**src/rtl/product_requant_pkg.sv**
```systemverilog
// Shared widths, payload types and the round/limit arithmetic for the product requantiser.
package requant_pkg;

  localparam int PROD_W  = 32;
  localparam int OUT_W   = 16;
  localparam int SHIFT_W = 4;
  localparam int CNT_W   = 16;

  typedef logic signed [PROD_W-1:0] prod_t;
  typedef logic signed [PROD_W:0]   wide_t;
  typedef logic signed [OUT_W-1:0]  sample_t;
  typedef logic        [SHIFT_W-1:0] shift_t;
  typedef logic        [CNT_W-1:0]  count_t;

  typedef struct packed {
    wide_t value;
    logic  sat_en;
  } s1_t;

  typedef struct packed {
    sample_t sample;
    logic    sat_flag;
  } s2_t;

  localparam wide_t SAMPLE_MAX = wide_t'((2 ** (OUT_W - 1)) - 1);
  localparam wide_t SAMPLE_MIN = wide_t'(-(2 ** (OUT_W - 1)));

  // The extra MSB of wide_t absorbs the rounding bias, so the add never overflows.
  function automatic wide_t round_shift(input wide_t value, input shift_t shift);
    wide_t bias;
    wide_t sum;
    bias = (shift == '0) ? '0 : (wide_t'(1) << (shift - 1'b1));
    sum  = value + bias;
    return sum >>> shift;
  endfunction

  function automatic void limit(input wide_t value, input logic sat_en,
                                output sample_t sample, output logic flag);
    flag = (value > SAMPLE_MAX) || (value < SAMPLE_MIN);
    if (sat_en && flag)
      sample = (value < 0) ? sample_t'(SAMPLE_MIN[OUT_W-1:0]) : sample_t'(SAMPLE_MAX[OUT_W-1:0]);
    else
      sample = value[OUT_W-1:0];
  endfunction

endpackage

```
**src/rtl/product_requant_if.sv**
```systemverilog
// Product-in / sample-out stream bundle plus saturation statistics.
interface requant_if;
  import requant_pkg::*;

  prod_t   prod_i;
  shift_t  shift_i;
  logic    sat_en_i;
  logic    prod_valid_i;
  logic    prod_ready_o;
  sample_t out_o;
  logic    sat_flag_o;
  logic    out_valid_o;
  logic    out_ready_i;
  count_t  sat_count_o;
  logic    clr_count_i;

  modport master (
    output prod_i, shift_i, sat_en_i, prod_valid_i, out_ready_i, clr_count_i,
    input  prod_ready_o, out_o, sat_flag_o, out_valid_o, sat_count_o
  );

  modport slave (
    input  prod_i, shift_i, sat_en_i, prod_valid_i, out_ready_i, clr_count_i,
    output prod_ready_o, out_o, sat_flag_o, out_valid_o, sat_count_o
  );
endinterface

```
**src/rtl/product_requant_rs_stage.sv**
```systemverilog
// Generic valid/ready register slice; ready is combinational from the downstream ready.
module rs_stage #(
  parameter type T = logic
) (
  input  logic clk,
  input  logic rst_n,
  input  logic in_valid,
  output logic in_ready,
  input  T     in_data,
  output logic out_valid,
  input  logic out_ready,
  output T     out_data
);

  assign in_ready = !out_valid || out_ready;

  // Payload only moves on a real beat so outputs stay quiet while idle.
  always_ff @(posedge clk or negedge rst_n) begin
    if (!rst_n) begin
      out_valid <= 1'b0;
      out_data  <= '0;
    end else if (in_ready) begin
      out_valid <= in_valid;
      if (in_valid)
        out_data <= in_data;
    end
  end

endmodule

```
**src/rtl/product_requant.sv**
```systemverilog
// Two-stage round/limit pipeline from the 32-bit multiplier product to 16-bit audio samples.
module product_requant
  import requant_pkg::*;
#(
  parameter int PROD_W  = requant_pkg::PROD_W,
  parameter int OUT_W   = requant_pkg::OUT_W,
  parameter int SHIFT_W = requant_pkg::SHIFT_W,
  parameter int CNT_W   = requant_pkg::CNT_W
) (
  input logic      clk_i,
  input logic      rst_ni,
  requant_if.slave bus
);

  if (PROD_W != requant_pkg::PROD_W || OUT_W != requant_pkg::OUT_W ||
      SHIFT_W != requant_pkg::SHIFT_W || CNT_W != requant_pkg::CNT_W) begin : g_param_check
    $error("product_requant parameters must match requant_pkg");
  end

  s1_t     s1_in, s1_data;
  s2_t     s2_in, s2_data;
  logic    s1_valid, s2_ready, s2_valid;
  sample_t lim_sample;
  logic    lim_flag;
  count_t  sat_count;

  assign s1_in.value  = round_shift(wide_t'(bus.prod_i), bus.shift_i);
  assign s1_in.sat_en = bus.sat_en_i;

  rs_stage #(.T(s1_t)) u_s1 (
    .clk       (clk_i),
    .rst_n     (rst_ni),
    .in_valid  (bus.prod_valid_i),
    .in_ready  (bus.prod_ready_o),
    .in_data   (s1_in),
    .out_valid (s1_valid),
    .out_ready (s2_ready),
    .out_data  (s1_data)
  );

  always_comb begin
    lim_sample = '0;
    lim_flag   = 1'b0;
    limit(s1_data.value, s1_data.sat_en, lim_sample, lim_flag);
  end

  assign s2_in.sample   = lim_sample;
  assign s2_in.sat_flag = lim_flag;

  rs_stage #(.T(s2_t)) u_s2 (
    .clk       (clk_i),
    .rst_n     (rst_ni),
    .in_valid  (s1_valid),
    .in_ready  (s2_ready),
    .in_data   (s2_in),
    .out_valid (s2_valid),
    .out_ready (bus.out_ready_i),
    .out_data  (s2_data)
  );

  // Counts only delivered out-of-range beats; clear beats a same-cycle hit.
  always_ff @(posedge clk_i or negedge rst_ni) begin
    if (!rst_ni)
      sat_count <= '0;
    else if (bus.clr_count_i)
      sat_count <= '0;
    else if (s2_valid && bus.out_ready_i && s2_data.sat_flag && sat_count != '1)
      sat_count <= sat_count + 1'b1;
  end

  assign bus.out_o       = s2_data.sample;
  assign bus.sat_flag_o  = s2_data.sat_flag;
  assign bus.out_valid_o = s2_valid;
  assign bus.sat_count_o = sat_count;

endmodule

```
**src/flat_wrapper.sv**
```systemverilog
// flat-port wrapper written by rule: the top's interface ports become plain ports
module product_requant_flat import requant_pkg::*;
#(
  parameter int PROD_W  = requant_pkg::PROD_W,
  parameter int OUT_W   = requant_pkg::OUT_W,
  parameter int SHIFT_W = requant_pkg::SHIFT_W,
  parameter int CNT_W   = requant_pkg::CNT_W
)
  (clk_i, rst_ni, bus_prod_i, bus_shift_i, bus_sat_en_i, bus_prod_valid_i, bus_out_ready_i, bus_clr_count_i, bus_prod_ready_o, bus_out_o, bus_sat_flag_o, bus_out_valid_o, bus_sat_count_o);
  requant_if bus_i ();
  input logic clk_i;
  input logic rst_ni;
  input wire logic [$bits(bus_i.prod_i)-1:0] bus_prod_i;
  input wire logic [$bits(bus_i.shift_i)-1:0] bus_shift_i;
  input wire logic [$bits(bus_i.sat_en_i)-1:0] bus_sat_en_i;
  input wire logic [$bits(bus_i.prod_valid_i)-1:0] bus_prod_valid_i;
  input wire logic [$bits(bus_i.out_ready_i)-1:0] bus_out_ready_i;
  input wire logic [$bits(bus_i.clr_count_i)-1:0] bus_clr_count_i;
  output wire logic [$bits(bus_i.prod_ready_o)-1:0] bus_prod_ready_o;
  output wire logic [$bits(bus_i.out_o)-1:0] bus_out_o;
  output wire logic [$bits(bus_i.sat_flag_o)-1:0] bus_sat_flag_o;
  output wire logic [$bits(bus_i.out_valid_o)-1:0] bus_out_valid_o;
  output wire logic [$bits(bus_i.sat_count_o)-1:0] bus_sat_count_o;
  assign bus_i.prod_i = bus_prod_i;
  assign bus_i.shift_i = bus_shift_i;
  assign bus_i.sat_en_i = bus_sat_en_i;
  assign bus_i.prod_valid_i = bus_prod_valid_i;
  assign bus_i.out_ready_i = bus_out_ready_i;
  assign bus_i.clr_count_i = bus_clr_count_i;
  assign bus_prod_ready_o = bus_i.prod_ready_o;
  assign bus_out_o = bus_i.out_o;
  assign bus_sat_flag_o = bus_i.sat_flag_o;
  assign bus_out_valid_o = bus_i.out_valid_o;
  assign bus_sat_count_o = bus_i.sat_count_o;
  product_requant #(.PROD_W(PROD_W), .OUT_W(OUT_W), .SHIFT_W(SHIFT_W), .CNT_W(CNT_W)) u_core (.clk_i(clk_i), .rst_ni(rst_ni), .bus(bus_i));
endmodule
```
**config.mk**
```make
export PLATFORM = asap7
export DESIGN_NAME = product_requant_flat
export DESIGN_NICKNAME = d
export VERILOG_FILES = /design/src/rtl/product_requant_pkg.sv /design/src/rtl/product_requant_if.sv /design/src/rtl/product_requant_rs_stage.sv /design/src/rtl/product_requant.sv /design/src/flat_wrapper.sv
export SDC_FILE = /design/constraint.sdc
export NUM_CORES = 1
export LEC_CHECK = 0
export BUFFER_PORTS_ARGS = -buffer_cell BUFx2_ASAP7_75t_R
export CAP_MARGIN = 20
export CORE_MARGIN = 2.5
export CORE_UTILIZATION = 44
export CORNER = WC
export CTS_BUF_LIST = BUFx8_ASAP7_75t_R
export DETAILED_ROUTE_END_ITERATION = 8
export GPL_TIMING_DRIVEN = 0
export SETUP_SLACK_MARGIN = 15.0
export SYNTH_ARGS = -nofsm -noshare
export SYNTH_HDL_FRONTEND = slang
export SYNTH_SLANG_ARGS = --single-unit
```
**constraint.sdc**
```tcl
# times in ps, capacitances in fF
create_clock -name clk_i -period 1230 [get_ports clk_i]
set_clock_uncertainty 10 [all_clocks]
set_input_delay 123 -clock clk_i [delete_from_list [all_inputs] [get_ports clk_i]]
set_output_delay 123 -clock clk_i [all_outputs]
set_load 2 [all_outputs]
```
# After elaboration in Yosys (flattened, before gate mapping)

Cells that the tools add are included.

Add/sub/neg operators: 3
Order comparisons: 3
Eq/ne operators: 1
Shift operators: 2
Multiplexer cells: 5
Reductions and logical operators: 13

Operator list:

| operator              | count |
|---|---|
| $mux 16               | 4 |
| $add 32x33->33        | 1 |
| $gt 33x16->1 const B  | 1 |
| $lt 33x1->1 const B   | 1 |
| $lt 33x16->1 const B  | 1 |
| $mux 33               | 1 |
| $shl 1x4->33 const A  | 1 |
| $sshr 33x4->33        | 1 |
| $add 16x1->16 const B | 1 |
| $ne 16x16->1 const B  | 1 |
| $logic_and 1x1->1     | 4 |
| $logic_not 4->1       | 1 |
| $reduce_and 2->1      | 2 |
| $sub 4x1->4 const B   | 1 |
| $logic_or 1x1->1      | 3 |
| $logic_not 1->1       | 2 |
| $reduce_bool 2->1     | 1 |

Register bits after elaboration: 69
Bits of input ports: 42
Output and inout port bits: 35
Word-level logic and storage cells: 34

# Logic depth before layout (Yosys ltp)

Gate-level depths: netlist (run 1).

Depth in word-level cells: 5
Depth in mapped cells: 21
Mapped depth without buffers: 14

# By module

A second synthesis (run 1) with hierarchy kept.

Cells, all modules: 1025
Area total of the unflattened synthesis: 121.962 µm²

By module, submodules not included:

| module                 | instances | cells an instance | area each (µm²) | sequential area each (µm²) |
|---|---|---|---|---|
| product_requant        | 1         | 784               | 85.162          | 6.065 |
| rs_stage (u_core.u_s1) | 1         | 158               | 24.174          | 13.268 |
| rs_stage (u_core.u_s2) | 1         | 83                | 12.626          | 6.823 |

# Least setup slack after synthesis (run 1)

No wires, ideal clock.

Path type: input-to-reg
Start: input port bus_shift_i[0]
End: register u_core.u_s1.out_data[18] (netlist bit)
Setup time: 10.6 ps
Arrival time: 1092.1 ps
Required time: 1209.4 ps
Setup slack: 117.3 ps
Stages on the path: 20
Path buffers: 8
Cell sequence: BUFx3 BUFx2 BUFx2 BUFx2 BUFx2 BUFx2 OR3x1 FAx1 AND4x1 AOI211x1 OA211x2 BUFx6f AOI21x1 AOI21x1 OA211x2 OR4x1 OR3x1 AO21x1 OA211x2 BUFx6f

Cells in the longest elaborated chain, start to end: 5
Elaborated cells on any way between the ends: 6
Classes of those cells: add/sub (2); shift (2); mux (1); reduce/logical (1)

Ends and longest elaborated chain:

| what                 | line                           | text |
|---|---|---|
| from (decl)          | flat_wrapper.sv:14             | `input wire logic [$bits(bus_i.shift_i)-1:0] bus_shift_i;` |
| $sub 4x1->4          | product_requant_pkg.sv:32      | `bias = (shift == '0) ? '0 : (wide_t'(1) << (shift - 1'b1));` |
| $shl 1x4->33         | product_requant_pkg.sv:32      |  |
| $mux 33              | product_requant_pkg.sv:32      |  |
| $add 32x33->33       | product_requant_pkg.sv:33      | `sum = value + bias;` |
| $sshr 33x4->33 (*)   | product_requant_pkg.sv:34      | `return sum >>> shift;` |
| to (signal assigned) | product_requant_rs_stage.sv:25 | `out_data <= in_data;` |
| to (decl)            | product_requant_rs_stage.sv:12 | `output T out_data` |

Mark *: on every way between the ends. The rest lies on a longest branch, timed or not.
A chain may end at the register's enable or synchronous reset.

# Final worst setup path (run 1)

Start: input port bus_shift_i[0]
End: register u_core.u_s1.out_data[19] (netlist bit)

Same word-level chain as after synthesis.

==> results of run 1 <==
metal layers:
layer / part of all wire, % / wire length, um / up-vias / global-route usage [%]
M7: 0 / 0 / - / 0
M6: 0 / 0 / 0 / 0
M5: 2.4 / 80 / 0 / 1.76
M4: 8.8 / 291 / 79 / 1.57
M3: 49 / 1630 / 587 / 17.7
M2: 39 / 1300 / 5531 / 19.8
M1: - / - / 3782 / -
worst min-delay path by stage:
stage | start | to | cells past startpoint
finish | rst_ni | u_core.bus.sat_count_o[2] | 1
global route | rst_ni | u_core.bus.sat_count_o[2] | 1
CTS | rst_ni | u_core.bus.sat_count_o[2] | 1
detailed placement | u_core.u_s1.out_data[3] | u_core.u_s1.out_data[3] | 1
global placement | u_core.u_s1.out_data[3] | u_core.u_s1.out_data[3] | 1
floorplan | u_core.u_s1.out_data[3] | u_core.u_s1.out_data[3] | 1
cell families (layout without fill, tap and decap cells):
family                     count (synthesis)  count (layout)
other                                      1              68
and+or+nand+nor                          382             382
AOI/OAI and AO/OA                        327             327
adders and majority gates                  1               1
xor gates and xnor gates                  34              34
buffers and inverters                    159             245
DFF                                       68              68
layout make-up:
type	count	share of cell area [%]
Buffer	73	4.52
Clock buffer	10	1.34
Clock inverter	6	0.368
Inverter	86	2.90
Multi-Input combinational cell	744	61.9
Sequential cell	68	19.7
Tap cell	118	2.63
Tie cell	68	2.28
Timing Repair Buffer	70	4.36
critical path, stage by stage:
cell	delay, ps
BUFx2	27
BUFx3	45
BUFx2	62
BUFx2	66
BUFx2	68
BUFx2	69
BUFx2	71
OR3x1	46
FAx1	43
OA211x2	75
AOI211x1	35
OA211x2	52
BUFx6f	29
AOI21x1	15
BUFx6f	35
AO21x1	33
BUFx2	45
AO21x1	57
AO32x1	51
AO221x1	60
OAI21x1	30
OA211x2	47
BUFx2	27
cell usage after synthesis, drive strengths merged, types with 4 or more instances:
| master | count |
|---|---|
| OR2 | 20 |
| AND4 | 30 |
| AO21 | 80 |
| OAI21 | 28 |
| OA211 | 36 |
| NAND2 | 79 |
| OR3 | 51 |
| AND5 | 8 |
| AOI211 | 7 |
| AOI21 | 24 |
| AND2 | 64 |
| OA222 | 7 |
| AOI221 | 10 |
| OA31 | 5 |
| AO32 | 13 |
| NOR2 | 39 |
| OA21 | 56 |
| NOR3 | 7 |
| XNOR2 | 30 |
| INV | 86 |
| XOR2 | 4 |
| DFFASRHQN | 68 |
| NAND3 | 5 |
| OR4 | 22 |
| OAI22 | 5 |
| BUF | 73 |
| OR5 | 7 |
| AO22 | 6 |
| AOI22 | 13 |
| AND3 | 50 |
| AO221 | 21 |
flip-flops by register name, summed over array words and instances, names as in the netlist:
name	count
u_core.u_s1.out_valid	1
u_core.bus.sat_count_o	16
u_core.u_s2.out_valid	1
u_core.u_s1.out_data	33
u_core.u_s2.out_data	17
metrics by stage:
step	instance area, um2	setup WS, ps
floorplan	119	117
global placement	128	-58.9
detailed placement	128	-58.2
CTS	130	22.1
global route	131	16.2
finish	131	39.9
report_power, final:
part	leakage [nW]	internal, mW	switching (mW)
registers	166	0.0529	0.00507
logic	1120	0.0360	0.0420
clock network	40.4	0.0233	0.0195
total	1320	0.112	0.0666
==> flow_summary.yaml, run 1 <==
placement:
  gp_congestion: 0.603
  dp_hpwl_um: 2740
  io_buffers: 65
  dp.cells: 1224
sta:
  whs_ps: 31.8
  grt_setup_unrepaired: "no"
  slew_headroom_pct: 51.6
  fmax_mhz: 840
  layout_min_cycle_time_ps: 1190
  setup_viol: 0
  tns_ps: 0
  final-hold-violation-count: 0
  fin_crit_sh_pct: 96.8
  slew_viol_final: 0
  worstMarginPinSlew_ps: 155
die:
  core_area_um2: 258
  die_height_um: 21.3
  dieArea_um2: 452
  die_w_um: 21.3
  start_util_pct: 45.1
  io_pins: 77
  rows: 59
clock_tree:
  clk_latency_ps: 77
  cts.sinks: 68
  htreeDepth: 3
  cts_resized: 0
  cts_tree: "done"
  cts_buffers: 9
  cts_root_buf: "BUFx8"
  cts_hold_buffers: 0
  ctsLongestPathBuffers: 2
  clkTransAtPathRegs_ps: 23
  postCtsSetupRepairBufs: 0
synth:
  synth_ff_type: "DFFASRHQNx1"
  yosysSeqAreaShare_pct: 22.1
  yosys_warnings: 1
  syn_area_um2: 116
  synthAdderAreaFrac_pct: 0.175
  synth_top_area_share_pct: 22.1
  yosysUniqueCellTypes: 47
  syn_inst: 972
  synth_comb_area_leader: "compound AO/OA/AOI/OAI gates"
  synth_compound_area_share_pct: 34.1
  synthXorXnorAreaFrac_pct: 4.70
  synth_top_cell_by_area: "DFFASRHQNx1"
  synth_area_leaders: "DFFASRHQNx1 (22%), AO21x1 (6.0%), NAND2x1 (5.9%)"
  yosys.area_share.simple_pct: 30.6
  avgSynthCellArea_um2: 0.120
  ys_seq_elements: 68
  async_flop_share_pct: 100
route:
  dr.pass1.iters: 4
  wl_per_cell_um: 2.66
  drc: 0
  drt_iter0_drc: 244
  routed_via_density: 8.03
  ant_nets: 0
  via_count: 9979
  routed_wl_um: 3310
flow_run:
  maxCapViolCount: 0
finish:
  final_util_pct: 50.6
  final_cells: 1243
  drive_gt1_share_pct: 35.2
  area_growth_pct: 12.3
  diodes: 0
  layout_common_cells: "BUFx2 (128), INVx1 (86), AO21x1 (80), NAND2x1 (79)"
  multi_input_area_um2: 80.9
  layout_commonest_cell: "BUFx2"
  fill_cells: 1515
  regArea_um2: 25.8
  fin_nets: 1163
critical_path:
  rrSetupSlack_ps: 500
  critPathLaunch: "bus_shift_i[0]"
  endpoint_kind: "flip-flop"
  r2r-start: "u_core.bus.sat_count_o[2]"
  critical_path_class: "in2reg"
  r2r_end: "u_core.bus.sat_count_o[2]"
  crit_path_end: "u_core.u_s1.out_data[19]"
  cp_max_fo: 10
  arrival_ps: 1226
  cp-start-kind: "input pin"
  cp.required_ps: 1266
  rr_worst_depth: 10
global_route:
  grt_overflow: 0
  grt_pass1_vias: 8881
  grt_max_degree: 32
  grt_usage_pct: 8.50
  grt_pass1_wl_um: 5000
power:
  ir_drop_mv: 1.21
  power.total_mw: 0.180
  powerDensity_mw_per_mm2: 1380
  cellLeakagePower_nw: 1320
status:
  outcome: "complete, no violations"
min_path:
  min_path_type: "in2async"
(Power assumes the default switching activity.)
==> run 2: changes to the inputs <==
Settings changed: PLACE_DENSITY set to 0.63.
==> run 2 against run 1 <==
  * Core utilization about the same
  * Register-to-register slack hardly changed
  * Total power rose by 0.41%
  * Count of clock-buffer cells in the layout rose by 2
  * Routed wire length shrank 2.4%
  * Critical endpoint unchanged
  * First-iteration DRC count shrank 9.0%
  * Combinational power about the same
  * Cell area barely moved
==> flow_summary.yaml, run 2 (same netlist as run 1, synthesis figures left out) <==
status:
  outcome: "complete, no violations"
route:
  dr.pass1.iters: 4
  dr.max_layer_used: "M5"
  drt_iter0_drc: 222
  via_count: 9956
  routed_wl_um: 3230
  ant_nets: 0
  m2Wirelength_um: 1230
  routed_via_density: 8.02
  m4_length_um: 336
  drc: 0
  wl_per_cell_um: 2.60
  wl_m3_um: 1590
global_route:
  grt_max_degree: 31
  grt_overflow: 0
  grt_pass1_vias: 8617
  grt_pass1_wl_um: 4910
  grt_usage_pct: 8.30
critical_path:
  rr_worst_depth: 10
  cp.required_ps: 1264
  r2r_end: "u_core.bus.sat_count_o[2]"
  cp_max_fo: 10
  arrival_ps: 1218
  r2r-start: "u_core.bus.sat_count_o[2]"
  critical_path_class: "in2reg"
  cp-start-kind: "input pin"
  rrSetupSlack_ps: 500
  endpoint_kind: "flip-flop"
placement:
  io_buffers: 65
  dp.cells: 1224
  dp_hpwl_um: 2680
  gp_congestion: 0.592
sta:
  final-hold-violation-count: 0
  worstMarginPinSlew_ps: 160
  tns_ps: 0
  grt_setup_unrepaired: "no"
  fmax_mhz: 844
  setup_viol: 0
  slew_headroom_pct: 49.9
  fin_crit_sh_pct: 96.3
  whs_ps: 41.6
  layout_min_cycle_time_ps: 1184
  slew_viol_final: 0
finish:
  diodes: 0
  fin_nets: 1162
  drive_gt1_share_pct: 35.0
  largest_reg_flops: 33
  layout_common_cells: "BUFx2 (128), INVx1 (88), AO21x1 (80), NAND2x1 (79)"
  largest_register: "u_core.u_s1.out_data"
  fill_cells: 1476
  area_growth_pct: 12.2
  final_cells: 1242
  final_util_pct: 50.6
  layout_commonest_cell: "BUFx2"
die:
  dieArea_um2: 452
  die_height_um: 21.3
  io_pins: 77
  rows: 59
  start_util_pct: 45.1
  die_w_um: 21.3
  core_area_um2: 258
clock_tree:
  cts.sinks: 68
  cts_hold_buffers: 0
  cts_root_buf: "BUFx8"
  postCtsSetupRepairBufs: 0
  clkTransAtPathRegs_ps: 21
  htreeDepth: 3
  ctsLongestPathBuffers: 2
  clk_latency_ps: 76
  cts_tree: "done"
  cts_buffers: 9
  cts_resized: 0
power:
  seqPwrFrac_pct: 32.1
  swShare_pct: 35.6
  cellLeakagePower_nw: 1320
  pwr-share-comb_pct: 43.7
  clkPwrFrac_pct: 24.2
  p_int_mw: 0.115
  power.total_mw: 0.181
  powerDensity_mw_per_mm2: 1380
  ir_drop_mv: 1.23
  p_sw_mw: 0.0643
flow_run:
  maxCapViolCount: 0
min_path:
  min_path_type: "in2async"
## run 2: cell types whose count changed in the layout (fill, tap and decap cells not counted)
| cell | change |
|---|---|
| BUFx16f | -1 |
| INVx4 | -2 |
| BUFx12f | +1 |
| INVx6 | -1 |
| INVx1 | +2 |
| INVx3 | -2 |
| INVx2 | +1 |
| BUFx3 | -1 |
| BUFx8 | +2 |
## run 2: how the worst max path moves through the flow
stage | startpoint | to | slack (ps) | cells past startpoint
final | bus_shift_i[0] | u_core.u_s1.out_data[19] | 46 | 23
after global routing | bus_shift_i[0] | u_core.u_s1.out_data[19] | 17 | 23
after CTS | bus_shift_i[0] | u_core.u_s1.out_data[18] | 31 | 21
after detailed placement | bus_shift_i[0] | u_core.u_s1.out_data[18] | -47 | 21
after global placement | bus_shift_i[0] | u_core.u_s1.out_data[18] | -47 | 21
after floorplan | bus_shift_i[0] | u_core.u_s1.out_data[18] | 117 | 20
## run 2: area by class of cell
cell class	count	area (um2)	area share [%]
buffer	73	5.90	4.52
clock buffer	12	2.10	1.61
clock inverter	4	0.190	0.145
inverter	86	3.79	2.90
multi-input combinational	744	80.9	61.9
sequential	68	25.8	19.7
tap	118	3.44	2.63
tie	68	2.97	2.28
timing repair buffer	69	5.55	4.25
## run 2: worst max-delay path, stage by stage
cell	delay (ps)
BUFx2	27
BUFx3	46
BUFx2	64
BUFx2	69
BUFx2	69
BUFx2	66
BUFx2	69
OR3x1	46
FAx1	44
OA211x2	75
AOI211x1	33
OA211x2	50
BUFx6f	29
AOI21x1	15
BUFx6f	35
AO21x1	34
BUFx2	44
AO21x1	55
AO32x1	52
AO221x1	58
OAI21x1	28
OA211x2	46
BUFx2	27
## run 2: power by group through the flow
stage	Clock, mW	Combinational (mW)	Sequential [mW]
2_1_floorplan	0	0.0624	0.0581
3_3_place_gp	0	0.0783	0.0589
3_5_place_dp	0	0.0790	0.0589
4_1_cts	0.0442	0.0791	0.0581
5_1_grt	0.0461	0.0831	0.0586
6_report	0.0437	0.0790	0.0580
## run 2: metal layers
layer / vias to the layer above / GRT usage, %
M2: 5546 / 19.1
M5: 0 / 1.52
M6: 0 / 0
M1: 3780 / -
M3: 578 / 16.8
M4: 52 / 2.73
M7: - / 0
## run 2: through the flow
stage / area [um2] / worst slack, ps
final: 131 / 45.6
after global routing: 131 / 17.3
after CTS: 130 / 31.3
after detailed placement: 128 / -47.1
after global placement: 128 / -46.7
after floorplan: 119 / 117
==> run 3: changes to the inputs <==
Settings changed: PLACE_DENSITY 0.63 to 0.66.
Clock period 1230 ps to 1066 ps, I/O delays scaled along.
==> run 3 against run 2 <==
  * Total power up 12%
  * First-iteration DRC count up 3.6%
  * Count of clock-buffer cells in the layout down 3
  * Core utilization about the same
  * Sequential cell count unchanged
  * Routed wire length down 1.2%
  * Die area unchanged
  * Sequential power up 16%
  * Non-clock buffer count up 2
  * Sequential share of layout area about the same
  * Critical endpoint is now u_core.u_s1.out_data[18]
==> flow_summary.yaml, run 3 (same netlist as run 1, synthesis figures left out) <==
route:
  drt_iter0_drc: 230
  ant_nets: 0
  via_count: 10200
  drc: 0
  wl_m3_um: 1550
  routed_wl_um: 3190
  routed_via_density: 8.20
  m4_length_um: 362
  dr.pass1.iters: 4
  wl_per_cell_um: 2.56
  m2Wirelength_um: 1190
flow_run:
  maxCapViolCount: 0
die:
  die_w_um: 21.3
  rows: 59
  die_height_um: 21.3
  core_area_um2: 258
  dieArea_um2: 452
  io_pins: 77
  start_util_pct: 45.1
finish:
  diodes: 0
  design_area_um2: 131
  drive_gt1_share_pct: 35.2
  layout_commonest_cell: "BUFx2"
  final_util_pct: 50.6
  largest_register: "u_core.u_s1.out_data"
  area_growth_pct: 12.2
  largest_reg_flops: 33
  fin_nets: 1164
  layout_common_cells: "BUFx2 (125), INVx1 (87), AO21x1 (80), NAND2x1 (79)"
clock_tree:
  clk_latency_ps: 76
  clkTransAtPathRegs_ps: 22
  cts_tree: "done"
  ctsLongestPathBuffers: 2
  cts_root_buf: "BUFx8"
  htreeDepth: 3
  cts_buffers: 9
  cts.sinks: 68
  cts_hold_buffers: 0
critical_path:
  cp-start-kind: "input pin"
  critical_path_class: "in2reg"
  cp.required_ps: 1100
  arrival_ps: 1064
  endpoint_kind: "flip-flop"
  cp_max_fo: 19
global_route:
  grt_pass1_wl_um: 4810
  grt_overflow: 0
  grt_max_degree: 32
  grt_usage_pct: 8.12
  grt_pass1_vias: 8791
sta:
  slew_viol_final: 0
  slew_headroom_pct: 51.1
  worstMarginPinSlew_ps: 156
  grt_setup_unrepaired: "no"
  fin_crit_sh_pct: 96.6
  fmax_mhz: 971
  setup_viol: 0
  final-hold-violation-count: 0
  layout_min_cycle_time_ps: 1030
placement:
  post_dp_cell_area_um2: 128
  io_buffers: 65
  gp_congestion: 0.590
  dp_hpwl_um: 2660
min_path:
  min_path_type: "in2async"
status:
  outcome: "complete, no violations"
power:
  ir_drop_mv: 1.25
  cellLeakagePower_nw: 1330
  powerDensity_mw_per_mm2: 1550
run 3: cell count changes in the layout (fill, tap and decap cells not counted), sizes merged:
cell	change
BUF	-1
INV	+3
run 3: final cells by class:
class | instances | area (um2)
Buffer | 72 | 5.95
Clock buffer | 9 | 1.57
Multi-Input combinational cell | 744 | 80.9
Clock inverter | 7 | 0.423
Timing Repair Buffer | 72 | 5.85
Tie cell | 68 | 2.97
Inverter | 86 | 3.79
Sequential cell | 68 | 25.8
Tap cell | 118 | 3.44
Fill cell | 1473 | 127
run 3: layer usage:
layer  share of wire, %  vias to the layer above  GRT usage [%]
M1                    -                     3784              -
M2                   37                     5606           18.7
M3                   49                      727           16.6
M4                   11                       78           2.06
M5                  2.8                        0           1.83
M6                    0                        0              0
M7                    0                        -              0
run 3: per-stage QoR:
| stage | setup WS [ps] | total power [mW] | TNS, ps | instances | hold WS (ps) |
|---|---|---|---|---|---|
| 6_report | 36.2 | 0.203 | 0 | 1244 | 16.4 |
| 3_5_place_dp | -126 | 0.159 | -2011 | 1224 | 74.5 |
| 3_3_place_gp | -123 | 0.158 | -1988 | 1222 | 73.3 |
| 2_1_floorplan | 21.2 | 0.139 | 0 | 1039 | 68.4 |
| 4_1_cts | 43.4 | 0.203 | 0 | 1244 | 15.8 |
| 5_1_grt | 16.4 | 0.210 | 0 | 1244 | 12.8 |
run 3: power breakdown:
group / switching, mW / internal (mW)
combinational: 0.0484 / 0.0416
sequential: 0.00587 / 0.0610
clock: 0.0208 / 0.0239
total: 0.0751 / 0.127
run 3: repair_timing:
item                                    in CTS  in global routing
gates resized for setup                      1                  1
endpoints found under the setup margin      19                  3
pin swaps                                    4                  0
setup buffers                                5                  0
run 3: final timing paths:
path                                      startpoint                    endpoint  slack (ps)  depth (start not counted)
setup / recovery                      bus_shift_i[0]    u_core.u_s1.out_data[18]          36                         22
hold / removal                                rst_ni     u_core.u_s2.out_data[2]          16                          1
setup reg to reg           u_core.bus.sat_count_o[2]   u_core.bus.sat_count_o[2]         342                         10
hold reg to reg              u_core.u_s1.out_data[3]     u_core.u_s1.out_data[3]          75                          1
max in group asynchronous                     rst_ni   u_core.bus.sat_count_o[7]         952                          2
min in group clk_i                   bus_clr_count_i  u_core.bus.sat_count_o[15]          48                          2
run 3: worst max-delay path, stage by stage:
cell      delay [ps]
BUFx2             31
BUFx3             45
BUFx4f            54
BUFx4f            49
BUFx3             46
BUFx3             50
OR3x1             57
FAx1              50
AND4x1            66
AOI211x1          25
OA211x2           59
BUFx6f            32
AOI21x1           25
BUFx6f            35
AO21x1            29
BUFx2             45
AND4x1            62
NOR3x1            29
OA22x2            49
AOI21x1           32
OA211x2           50
BUFx6f            24
